==> src/rtl/switch_debouncer.sv <==
// switch_debouncer: 2-FF synchronise and debounce raw slide switches, with edge strobes
module switch_debouncer #(
    parameter int WIDTH         = 8,
    parameter int STABLE_CYCLES = 1000000
) (
    input  logic             clk_clk,
    input  logic             reset_reset,
    input  logic [WIDTH-1:0] sw_raw,
    output logic [WIDTH-1:0] sw_debounced,
    output logic [WIDTH-1:0] sw_rise,
    output logic [WIDTH-1:0] sw_fall,
    output logic             sw_changed
);
    localparam int CNT_W = $clog2(STABLE_CYCLES);
    localparam logic [CNT_W-1:0] CNT_MAX = CNT_W'(STABLE_CYCLES - 1);

    logic [WIDTH-1:0]            sync1_q, sync1_d, sync2_q, sync2_d;
    logic [WIDTH-1:0]            deb_q, deb_d, rise_q, rise_d, fall_q, fall_d;
    logic                        chg_q, chg_d;
    logic [WIDTH-1:0][CNT_W-1:0] cnt_q, cnt_d;

    // Per-bit stability count; a bit is accepted only after the terminal count, any return to the accepted level restarts it
    always_comb begin
        sync1_d = sw_raw;
        sync2_d = sync1_q;
        deb_d   = deb_q;
        cnt_d   = cnt_q;
        for (int i = 0; i < WIDTH; i++) begin
            if (sync2_q[i] == deb_q[i]) begin
                cnt_d[i] = '0;
            end else if (cnt_q[i] == CNT_MAX) begin
                deb_d[i] = sync2_q[i];
                cnt_d[i] = '0;
            end else begin
                cnt_d[i] = cnt_q[i] + CNT_W'(1);
            end
        end
        rise_d = deb_d & ~deb_q;
        fall_d = ~deb_d & deb_q;
        chg_d  = |(deb_d ^ deb_q);
    end

    // All state, including the strobes, is registered so outputs come straight from flops
    always_ff @(posedge clk_clk or posedge reset_reset) begin
        if (reset_reset) begin
            sync1_q <= '0;
            sync2_q <= '0;
            deb_q   <= '0;
            cnt_q   <= '0;
            rise_q  <= '0;
            fall_q  <= '0;
            chg_q   <= 1'b0;
        end else begin
            sync1_q <= sync1_d;
            sync2_q <= sync2_d;
            deb_q   <= deb_d;
            cnt_q   <= cnt_d;
            rise_q  <= rise_d;
            fall_q  <= fall_d;
            chg_q   <= chg_d;
        end
    end

    assign sw_debounced = deb_q;
    assign sw_rise      = rise_q;
    assign sw_fall      = fall_q;
    assign sw_changed   = chg_q;
endmodule

==> config.mk <==
export PLATFORM = asap7
export DESIGN_NAME = switch_debouncer
export DESIGN_NICKNAME = d
export VERILOG_FILES = /design/src/rtl/switch_debouncer.sv
export SDC_FILE = /design/constraint.sdc
export NUM_CORES = 1
export LEC_CHECK = 0
export BUFFER_PORTS_ARGS = -buffer_cell BUFx2_ASAP7_75t_R
export CELL_PAD_IN_SITES_DETAIL_PLACEMENT = 1
export CELL_PAD_IN_SITES_GLOBAL_PLACEMENT = 1
export CORE_UTILIZATION = 45
export CORNER = WC
export DETAILED_ROUTE_END_ITERATION = 10
export PLACE_DENSITY_LB_ADDON = 0.1
export SKIP_LAST_GASP = 1
export SLEW_MARGIN = 10
export SYNTH_ARGS = -nofsm -noshare
export SYNTH_HDL_FRONTEND = slang
export SYNTH_SLANG_ARGS = --single-unit
export TNS_END_PERCENT = 5
==> constraint.sdc <==
# times in ps, capacitances in fF
create_clock -name clk_clk -period 3270 [get_ports clk_clk]
set_input_delay 654 -clock clk_clk [delete_from_list [all_inputs] [get_ports clk_clk]]
set_output_delay 654 -clock clk_clk [all_outputs]
set_load 1 [all_outputs]
**Word-level counts from Yosys, hierarchy flattened**

Index checks and enable logic that the tools add are counted.

- Flip-flop bits (word level): 201
- Output and inout bits: 25
- Logic and storage cells: 76

- Add/subtract/negate cells: 8
- Equal/unequal tests: 16
- Multiplexer cells: 32
- Bitwise logic cells: 5
- Reductions and logical operators: 1

Operators by type and width:

| kind | count |
|---|---|
| two-way mux 20 bit | 16 |
| adder 20 x 1 -> 20 bit, second input constant | 8 |
| equality test 20 bit, second input constant | 8 |
| bitwise AND 8 bit | 2 |
| two-way mux 1 bit | 16 |
| inverter 8 bit | 2 |
| equality test 1 bit | 8 |
| OR reduction 8 bit | 1 |
| XOR 8 bit | 1 |

**Longest topological paths before layout**

Gate-level depths: netlist (run 1).

- Depth in word-level cells: 5
- Mapped depth: 8
- Mapped depth without buffers: 6

**Least setup slack after synthesis (run 1)**

OpenSTA, ideal clock, no wires.

- Path kind: register to output
- Start point: reg deb_q[4], in the netlist sw_debounced[4]
- End point: out sw_debounced[4]
- Arrival time: 127.4 ps
- Data required time: 2616.0 ps
- Setup slack: 2488.6 ps
- Stages on the path, launching flop included: 2
- Path buffers: 0
- Cell sequence: DFFASRHQNx1 -> INVx1

RTL lines:

| what | line | source |
|---|---|---|
| start, declared | 18 | `logic [WIDTH-1:0] deb_q, deb_d, rise_q, rise_d, fall_q, fall_d;` |
| start signal, assigned | 48 | `deb_q <= '0;` |
| start signal, assigned | 56 | `deb_q <= deb_d;` |
| end, declared | 9 | `output logic [WIDTH-1:0] sw_debounced,` |

No word-level cell between the ends.

==> out/qor.yml, run 1 <==
post_dp_cell_area_um2: 148.6
drt_iter0_drc: 238
synth_comb_area_leader: "simple AND/OR/NAND/NOR gates"
routedWlPerCell_um: 1.799
numCtsBuffers: 26
cts_resized: 0
cts_setup_buffers: 0
port_buffers: 34
place_ws_ps: 2152
grt.overflow.total: 0
vias: 8229
synth_common_cells: "DFFASRHQNx1, AND3x1, NAND2x1"
nNetsFinal: 1107
period_share_pct: 30.40
core_um2: 293.0
crit_slowest_cell: "BUFx5"
yosysMostFrequentCell: "DFFASRHQNx1"
vdd_drop_max_mv: 0.2319
gp_congestion: 0.5240
hold_viol_final: 0
diodes: 0
synth.area.top_cells: "DFFASRHQNx1, AND3x1, NAND2x1"
ys_types: 23
ys_seq_area_share_pct: 56.64
synth_ff_type: "DFFASRHQNx1"
p_switching_uw: 23.88
io_pins: 35
grt_pass1_vias: 7795
fp-row-count: 63
cp-end-kind: "async pin"
cts_tree: "built"
grt_pass1_wl_um: 3681
max-cap-violations: 0
cp-start-kind: "input pin"
worstPathRequired_ps: 3430
drc_errors: 0
grt_setup_unrepaired: "false"
final.setup.tns_ps: 0
clk_path_buf_depth: 3
async_flop_share_pct: 100.0
via_per_inst: 6.642
p_per_area_nw_per_um2: 584.3
critical-path-max-stage-delay_ps: 155
post-route-util_pct: 53.03
setup_violations: 0
yosys.area.top_type: "DFFASRHQNx1"
die_h_um: 19.29
cts_htree_levels: 1
layout_setup_ws_ps: 2276
crit_type: "in -> async"
synth_simple_gate_area_share_pct: 31.53
grtUsageTotal_pct: 7.381
ant_nets: 0
grt_max_degree: 78
synth_warnings: 1
synthToLayoutAreaGrowth_pct: 15.50
synth_top_area_share_pct: 56.64
clock-sinks: 201
clkPwrFrac_pct: 54.8
slew_headroom_pct: 22.07
syn-mean-instance-area_um2: 0.1588
pwr-share-comb_pct: 6.6
cts.clk_slew.worst_paths_ps: 22
status: "finished, final reports clean"
worstSkewPairLatency_ps: 140
ys_seq_elements: 201
fin_worst_hold_slack_ps: 65.95
fmax_mhz: 1006
die_w_um: 19.29
p_int_uw: 65.43
cts_root_buffer: "BUFx4"
swShare_pct: 26.30
finalWorstPathRequiredPeriod_ps: 994.2
tightestPinTransition_ps: 249.4
final_cells: 1239
fin_area_um2: 155.4
total_power_uw: 90.78
finClkSkew_ps: 11.09
hpwl_um: 1536
routed_wl_um: 2229
power_leakage_nw: 1479
synthCells: 847
drive_gt1_share_pct: 19.77
synth_compound_area_share_pct: 3.750
first_pass_iters: 3
drv_slew: 0
die_area_um2: 372.1
crit_arrival_ps: 1154
dp.cells: 1195
synthXorXnorAreaFrac_pct: 4.769
netlist_area_um2: 134.5
worstPathCellList: "BUFx2 -> INVx4 -> BUFx5 -> BUFx3"
cts_hold_buffers: 0
synthAdderAreaFrac_pct: 0
hold_path_class: "reg -> reg"
start_util_pct: 45.91
power_frac_seq_pct: 38.6
path_max_fanout: 77
sequential cells by signal, summed over array words and instances, names as in the netlist:
register      flops
cnt_q           160
sw_debounced      8
sw_fall           8
sw_rise           8
sync1_q           8
sync2_q           8
sw_changed        1
final timing paths:
path	start	endpoint	slack, ps	depth (start not counted)
worst max-delay path	reset_reset	cnt_q[143]$_DFF_PP0_	2276	4
worst min-delay path	sync1_q[7]$_DFF_PP0_	sync2_q[7]$_DFF_PP0_	66	1
worst max register to register	cnt_q[120]$_DFF_PP0_	cnt_q[139]$_DFF_PP0_	2676	6
worst min register to register	sync1_q[7]$_DFF_PP0_	sync2_q[7]$_DFF_PP0_	66	1
max in group clk_clk	sw_debounced[2]$_DFF_PP0_	sw_debounced[2]	2296	2
min in group asynchronous	reset_reset	sw_fall[6]$_DFF_PP0_	581	2
cells in the final DEF, fill, tap and decap left out, types with 8 or more instances in the layout:
master       count
NAND2x1        101
XOR2x2          31
NOR2x1          18
TIEHIx1        201
OAI21x1         27
BUFx8           30
AND3x1         137
AND5x1           9
OR5x1           17
AND2x2          43
DFFASRHQNx1    201
OR2x2           46
OR4x1           18
OR3x1           62
XNOR2x2          9
OA21x2           8
BUFx2           42
AND4x1          19
INVx1           76
cell families after synthesis:
| logic type | after synthesis |
|---|---|
| simple gates | 470 |
| xor+xnor | 40 |
| compound gates | 44 |
| buf+inv | 91 |
| other cells | 1 |
| flops | 201 |
final cells by class:
cell class,instances,area [µm²]
inverters,77,3.412
clock buffers,44,6.751
repair buffers,36,2.683
fillers,1986,137.6
flip-flops and latches,201,76.20
well taps,126,3.674
multi-input cells,554,53.87
tie cells,201,8.792
power groups by stage:
stage	sequential (mW)	combinational [mW]	clock [mW]
finish	0.0350	0.00602	0.0497
global route	0.0351	0.00645	0.0527
CTS	0.0350	0.00602	0.0508
detailed placement	0.0358	0.00602	0
global placement	0.0358	0.00600	0
floorplan	0.0357	0.00536	0
worst max-delay path: cells and delay by family:
kind / cells / cell delay, ps
buffers and inverters: 4 / 438
routing by layer:
metal / routed length, µm / up-vias / track usage (%)
M1: - / 3165 / -
M2: 962 / 4795 / 18.39
M3: 1073 / 222 / 14.65
M4: 137 / 47 / 1.788
M5: 56 / 0 / 1.491
M6: 0 / 0 / 0
M7: 0 / - / 0
Power figures use the tool's default switching activity.
==> run 2: changes to the inputs <==
Clock period 3270 ps to 890 ps, I/O delays scaled along.
==> out/qor.yml, run 2 (same netlist as run 1, synthesis figures left out) <==
status: "finished, final reports clean"  # unchanged
cts_tree: "built"  # unchanged
gp_congestion: 0.5446  # was 0.5240
layout_common_cells: "DFFASRHQNx1, TIEHIx1, AND3x1"  # unchanged
diodes: 0  # unchanged
drv_slew: 0  # unchanged
die_area_um2: 372.1  # unchanged
vias: 8320  # was 8,229
cts.clk_slew.worst_paths_ps: 22  # about the same
cts_hold_buffers: 0  # unchanged
place_ws_ps: 308.7  # was 2152 ps
crit_type: "reg -> reg"  # was in -> async
fmax_mhz: 1695
die_h_um: 19.29  # unchanged
worstPathRequired_ps: 995  # was 3430 ps
start_util_pct: 45.91  # unchanged
synthToLayoutAreaGrowth_pct: 15.86  # was 15.50%
drive_gt1_share_pct: 19.91  # was 19.77%
p_per_area_nw_per_um2: 2176  # was 584.3 nW/µm²
grt_max_degree: 88  # was 78
io_pins: 35  # unchanged
hold_viol_final: 0  # unchanged
drt_iter0_drc: 238  # unchanged
slew_headroom_pct: 23.48  # was 22.07%
clock-sinks: 201  # unchanged
wl_m4_um: 141  # was 137 µm
cts_setup_buffers: 0  # unchanged
top_layer: "M5"  # unchanged
cts_resized: 0  # unchanged
post-route-util_pct: 53.19  # was 53.03%
routedWlPerCell_um: 1.862  # was 1.799 µm
finClkSkew_ps: 11.55  # was 11.09 ps
power_leakage_nw: 1489  # was 1479 nW
hold_path_class: "in -> reg"  # was reg -> reg
wl_m3_um: 1132  # was 1073 µm
fp-row-count: 63  # unchanged
nNetsFinal: 1107  # unchanged
crit_arrival_ps: 695  # was 1154 ps
cts_root_buffer: "BUFx4"  # unchanged
tightestPinTransition_ps: 244.9  # was 249.4 ps
cp-end-kind: "flop"  # was async pin
clk_path_buf_depth: 3  # unchanged
top_register: "cnt_q"  # unchanged
core_um2: 293.0  # unchanged
max-cap-violations: 0  # unchanged
numCtsBuffers: 26  # unchanged
die_w_um: 19.29  # unchanged
cp-start-kind: "flop"  # was input pin
grt_setup_unrepaired: "false"  # unchanged
m2_length_um: 991  # was 962 µm
grt_pass1_vias: 7840  # was 7,795
largest_reg_flops: 160  # unchanged
worstSkewPairLatency_ps: 141  # was 140 ps
via_per_inst: 6.704  # was 6.642
cts_htree_levels: 1  # unchanged
routed_wl_um: 2311  # was 2229 µm
port_buffers: 34  # unchanged
layout_setup_ws_ps: 299.9  # was 2276 ps
grt_pass1_wl_um: 3817  # was 3681 µm
setup_violations: 0  # unchanged
drc_errors: 0  # unchanged
ant_nets: 0  # unchanged
first_pass_iters: 3  # unchanged
period_share_pct: 66.31
hpwl_um: 1585  # was 1536 µm
finalWorstPathRequiredPeriod_ps: 590.1
final.setup.tns_ps: 0  # unchanged
path_max_fanout: 6  # was 77
fin_worst_hold_slack_ps: 37.99  # was 65.95 ps
grt.overflow.total: 0  # unchanged
grtUsageTotal_pct: 7.675  # was 7.381%
fillers: 1950  # was 1,986
vdd_drop_max_mv: 0.8651  # was 0.2319 mV
## run 2: through the flow
step	cell area [µm²]	power [mW]	std cells
after floorplan	143.3	0.1473	1047
after global placement	148.7	0.1500	1195
after detailed placement	148.7	0.1501	1195
after CTS	155.9	0.3425	1241
after global routing	155.9	0.3516	1241
final	155.9	0.3391	1241
## run 2: path summary, 6_finish.rpt
kind / start / to / slack [ps] / cells past startpoint
hold reg to reg: sync1_q[0]$_DFF_PP0_ / sync2_q[0]$_DFF_PP0_ / 65 / 1
hold / removal: sw_raw[1] / sync1_q[1]$_DFF_PP0_ / 38 / 1
min in group asynchronous: reset_reset / cnt_q[68]$_DFF_PP0_ / 69 / 2
setup reg to reg: cnt_q[120]$_DFF_PP0_ / cnt_q[139]$_DFF_PP0_ / 300 / 6
max in group asynchronous: reset_reset / cnt_q[156]$_DFF_PP0_ / 581 / 3
setup / recovery: cnt_q[120]$_DFF_PP0_ / cnt_q[139]$_DFF_PP0_ / 300 / 6
## run 2: layout make-up
class                      instances  area, µm²  share of cell area, %
tie                              201      8.792                  5.641
sequential                       201      76.20                  48.89
inverter                          77      3.441                  2.208
multi-input combinational        554      53.87                  34.57
clock buffer                      45      7.086                  4.546
timing repair buffer              36      2.697                  1.731
tap                              126      3.674                  2.357
clock inverter                     1     0.1021                0.06548
## run 2: critical path, stage by stage (launching register included)
cell	delay, ps
DFFASRHQNx1	117
OR5x1	100
OR5x1	100
OR5x1	98
OR3x1	58
XOR2x2	52
AND2x2	28
## run 2: routing by layer
layer	track usage (%)	up-vias
M6	0	0
M5	1.257	0
M1	-	3167
M7	0	-
M4	1.766	40
M3	15.22	264
M2	19.49	4849
## run 2: where the power goes
group	switching (mW)	leakage, nW	total, mW	internal, mW
sequential	0.00331	378	0.128	0.124
clock	0.0735	134	0.192	0.118
combinational	0.0134	977	0.0198	0.00537
total	0.0903	1490	0.339	0.247
==> run 3: changes to the inputs <==
Settings changed: ABC_AREA set to 1.
Clock period 890 ps to 580 ps, I/O delays scaled along.
==> out/qor.yml, run 3 <==
routedWlPerCell_um: 1.662  # was 1.862 µm
post_dp_cell_area_um2: 171.6  # was 148.7 µm²
synth.area.top_cells: "DFFASRHQNx1, NAND2x1, NOR2x1"  # was DFFASRHQNx1, AND3x1, NAND2x1
synth_top_area_share_pct: 48.84  # was 56.64%
drc_errors: 0  # unchanged
hpwl_um: 1875  # was 1585 µm
cp-end-kind: "flop"  # unchanged
cts_resized: 0  # unchanged
vias: 9538  # was 8,320
synth_ff_type: "DFFASRHQNx1"  # unchanged
layout_setup_ws_ps: 124.8  # was 299.9 ps
slew_headroom_pct: 46.74  # was 23.48%
crit_arrival_ps: 562  # was 695 ps
drt_iter0_drc: 174  # was 238
r2r_slack_ps: 125  # was 300 ps
die_w_um: 20.62  # was 19.29 µm
layout_common_cells: "DFFASRHQNx1, TIEHIx1, INVx1"  # was DFFASRHQNx1, TIEHIx1, AND3x1
grt_pass1_vias: 9419  # was 7,840
diodes: 0  # unchanged
top_register: "cnt_q"  # unchanged
die_h_um: 20.62  # was 19.29 µm
grt.overflow.total: 0  # unchanged
tightestPinTransition_ps: 170.4  # was 244.9 ps
hold_path_class: "in -> async"  # was in -> reg
fmax_mhz: 2197  # was 1695 MHz
synth_warnings: 1  # unchanged
cts_htree_levels: 1  # unchanged
cts_root_buffer: "BUFx4"  # unchanged
grt_setup_unrepaired: "false"  # unchanged
r2r_start: "cnt_q[40]$_DFF_PP0_"  # was cnt_q[120]$_DFF_PP0_
numCtsBuffers: 27  # was 26
via_per_inst: 6.222  # was 6.704
power_leakage_nw: 1690  # was 1489 nW
fin_area_um2: 180.1  # was 155.9 µm²
synthToLayoutAreaGrowth_pct: 15.42  # was 15.86%
drv_slew: 0  # unchanged
vdd_drop_max_mv: 1.139  # was 0.8651 mV
cts.clk_slew.worst_paths_ps: 23  # was 22 ps
grt_max_degree: 83  # was 88
clock-sinks: 201  # unchanged
cts_tree: "built"  # unchanged
worstSkewPairLatency_ps: 144  # was 141 ps
gp_congestion: 0.5292  # was 0.5446
p_per_area_nw_per_um2: 2935  # was 2176 nW/µm²
fp-row-count: 68  # was 63
yosys.area.top_type: "DFFASRHQNx1"  # unchanged
synth_common_cells: "DFFASRHQNx1, INVx1, NAND2x1"  # was DFFASRHQNx1, AND3x1, NAND2x1
die_area_um2: 425.1  # was 372.1 µm²
finClkSkew_ps: 11.85  # was 11.55 ps
setup_violations: 0  # unchanged
cp_common_cell: "NOR2x1"  # was OR5x1
drive_gt1_share_pct: 19.83  # was 19.91%
ant_nets: 0  # unchanged
critical-path-max-stage-delay_ps: 103  # was 117 ps
dp.cells: 1472  # was 1,195
path_max_fanout: 5  # was 6
start_util_pct: 45.74  # was 45.91%
crit-reg2reg-capture: "cnt_q[56]$_DFF_PP0_"  # was cnt_q[139]$_DFF_PP0_
final_cells: 1533  # was 1,241
place_ws_ps: 134.1  # was 308.7 ps
worstPathRequired_ps: 686  # was 995 ps
nNetsFinal: 1391  # was 1,107
crit_type: "reg -> reg"  # unchanged
hold_viol_final: 0  # unchanged
syn-mean-instance-area_um2: 0.1418  # was 0.1588 µm²
worstPathCellList: "NOR2x1 -> NAND2x2 -> NOR2x2 -> AND2x4 -> NAND3x1 -> NOR2x1 -> NAND2x1 -> AND3x2"  # was OR5x1 -> OR5x1 -> OR5x1 -> OR3x1 -> XOR2x2 -> AND2x2
grtUsageTotal_pct: 7.400  # was 7.675%
ys_types: 30  # was 23
final.setup.tns_ps: 0  # unchanged
netlist_area_um2: 156.0  # was 134.5 µm²
synthCells: 1100  # was 847
clk_path_buf_depth: 3  # unchanged
max-cap-violations: 0  # unchanged
ff2ff_path_depth: 8  # was 6
yosysMostFrequentCell: "DFFASRHQNx1"  # unchanged
routed_wl_um: 2548  # was 2311 µm
crit_slowest_cell: "DFFASRHQNx1"  # unchanged
grt_pass1_wl_um: 4326  # was 3817 µm
status: "finished, final reports clean"  # unchanged
core_um2: 341.1  # was 293.0 µm²
finalWorstPathRequiredPeriod_ps: 455.2  # was 590.1 ps
ys_seq_elements: 201  # unchanged
ys_seq_area_share_pct: 48.84  # was 56.64%
cp-start-kind: "flop"  # unchanged
io_pins: 35  # unchanged
largest_reg_flops: 160  # unchanged
first_pass_iters: 3  # unchanged
period_share_pct: 78.48  # was 66.31%
async_flop_share_pct: 100.0  # unchanged
port_buffers: 34  # unchanged
## run 3: cell count changes after synthesis, moves of 20 or more
cell,before,now
NAND2x2,0,20
NAND2x1,101,144
AND3x1,137,101
AOI21x1,2,28
OR2x2,46,12
NOR2x1,18,139
NOR2x2,0,25
XOR2x2,31,2
OA21x2,8,34
INVx1,77,181
AO21x1,2,44
NAND3x1,0,20
OR3x1,62,18
## run 3: report_power, final
group	switching, mW	leakage [nW]	total, mW	internal (mW)
sequential	0.00422	378	0.194	0.189
combinational	0.0248	1180	0.0351	0.00920
clock	0.115	135	0.299	0.184
total	0.144	1690	0.529	0.383
## run 3: final cells by class
cell class	count	area, µm²
clock buffers	44	7.159
clock inverters	1	0.1021
fillers	2389	161.0
inverters	199	9.083
multi-input cells	697	70.64
flip-flops and latches	201	76.20
well taps	136	3.966
tie cells	201	8.792
repair buffers	54	4.126
## run 3: timing repair
item                       CTS  global route
setup endpoints to repair    0             0
hold buffers                16             0
hold endpoints to repair     8             0
setup buffers                0             0
## run 3: how the worst max path moves through the flow
stage / to / slack (ps) / depth (start not counted) / startpoint
2_1_floorplan: cnt_q[0]$_DFF_PP0_ / 159 / 1 / reset_reset
3_3_place_gp: cnt_q[56]$_DFF_PP0_ / 136 / 8 / cnt_q[40]$_DFF_PP0_
3_5_place_dp: cnt_q[56]$_DFF_PP0_ / 134 / 8 / cnt_q[40]$_DFF_PP0_
4_1_cts: sw_debounced[7] / 121 / 2 / sw_debounced[7]$_DFF_PP0_
5_1_grt: cnt_q[56]$_DFF_PP0_ / 106 / 8 / cnt_q[40]$_DFF_PP0_
6_report: cnt_q[56]$_DFF_PP0_ / 125 / 8 / cnt_q[40]$_DFF_PP0_
## run 3: kinds of logic after synthesis
| logic type | share of synthesized area, % |
|---|---|
| flops | 48.84 |
| simple gates | 36.21 |
| compound gates | 8.757 |
| buf+inv | 5.850 |
| xor+xnor | 0.3084 |
| other cells | 0.02804 |
## run 3: per-stage QoR
step	power, mW	hold WS, ps	util (%)
after floorplan	0.2265	67.23	-
after global placement	0.2318	68.23	50.32
after detailed placement	0.2322	68.37	50.32
after CTS	0.5346	12.20	52.80
after global routing	0.5492	2.123	52.80
final	0.5286	12.83	52.80
## run 3: critical path: cells and delay by family, from the launching register on
kind	cells	cell delay, ps
simple gates	8	311
flops	1	103
## run 3: metal layers
layer / global-route usage [%] / up-vias / routed length, µm
M7: 0 / - / 0
M6: 0 / 0 / 0
M5: 1.513 / 0 / 69
M4: 1.534 / 49 / 118
M3: 15.35 / 227 / 1268
M2: 17.73 / 5477 / 1092
M1: - / 3785 / -
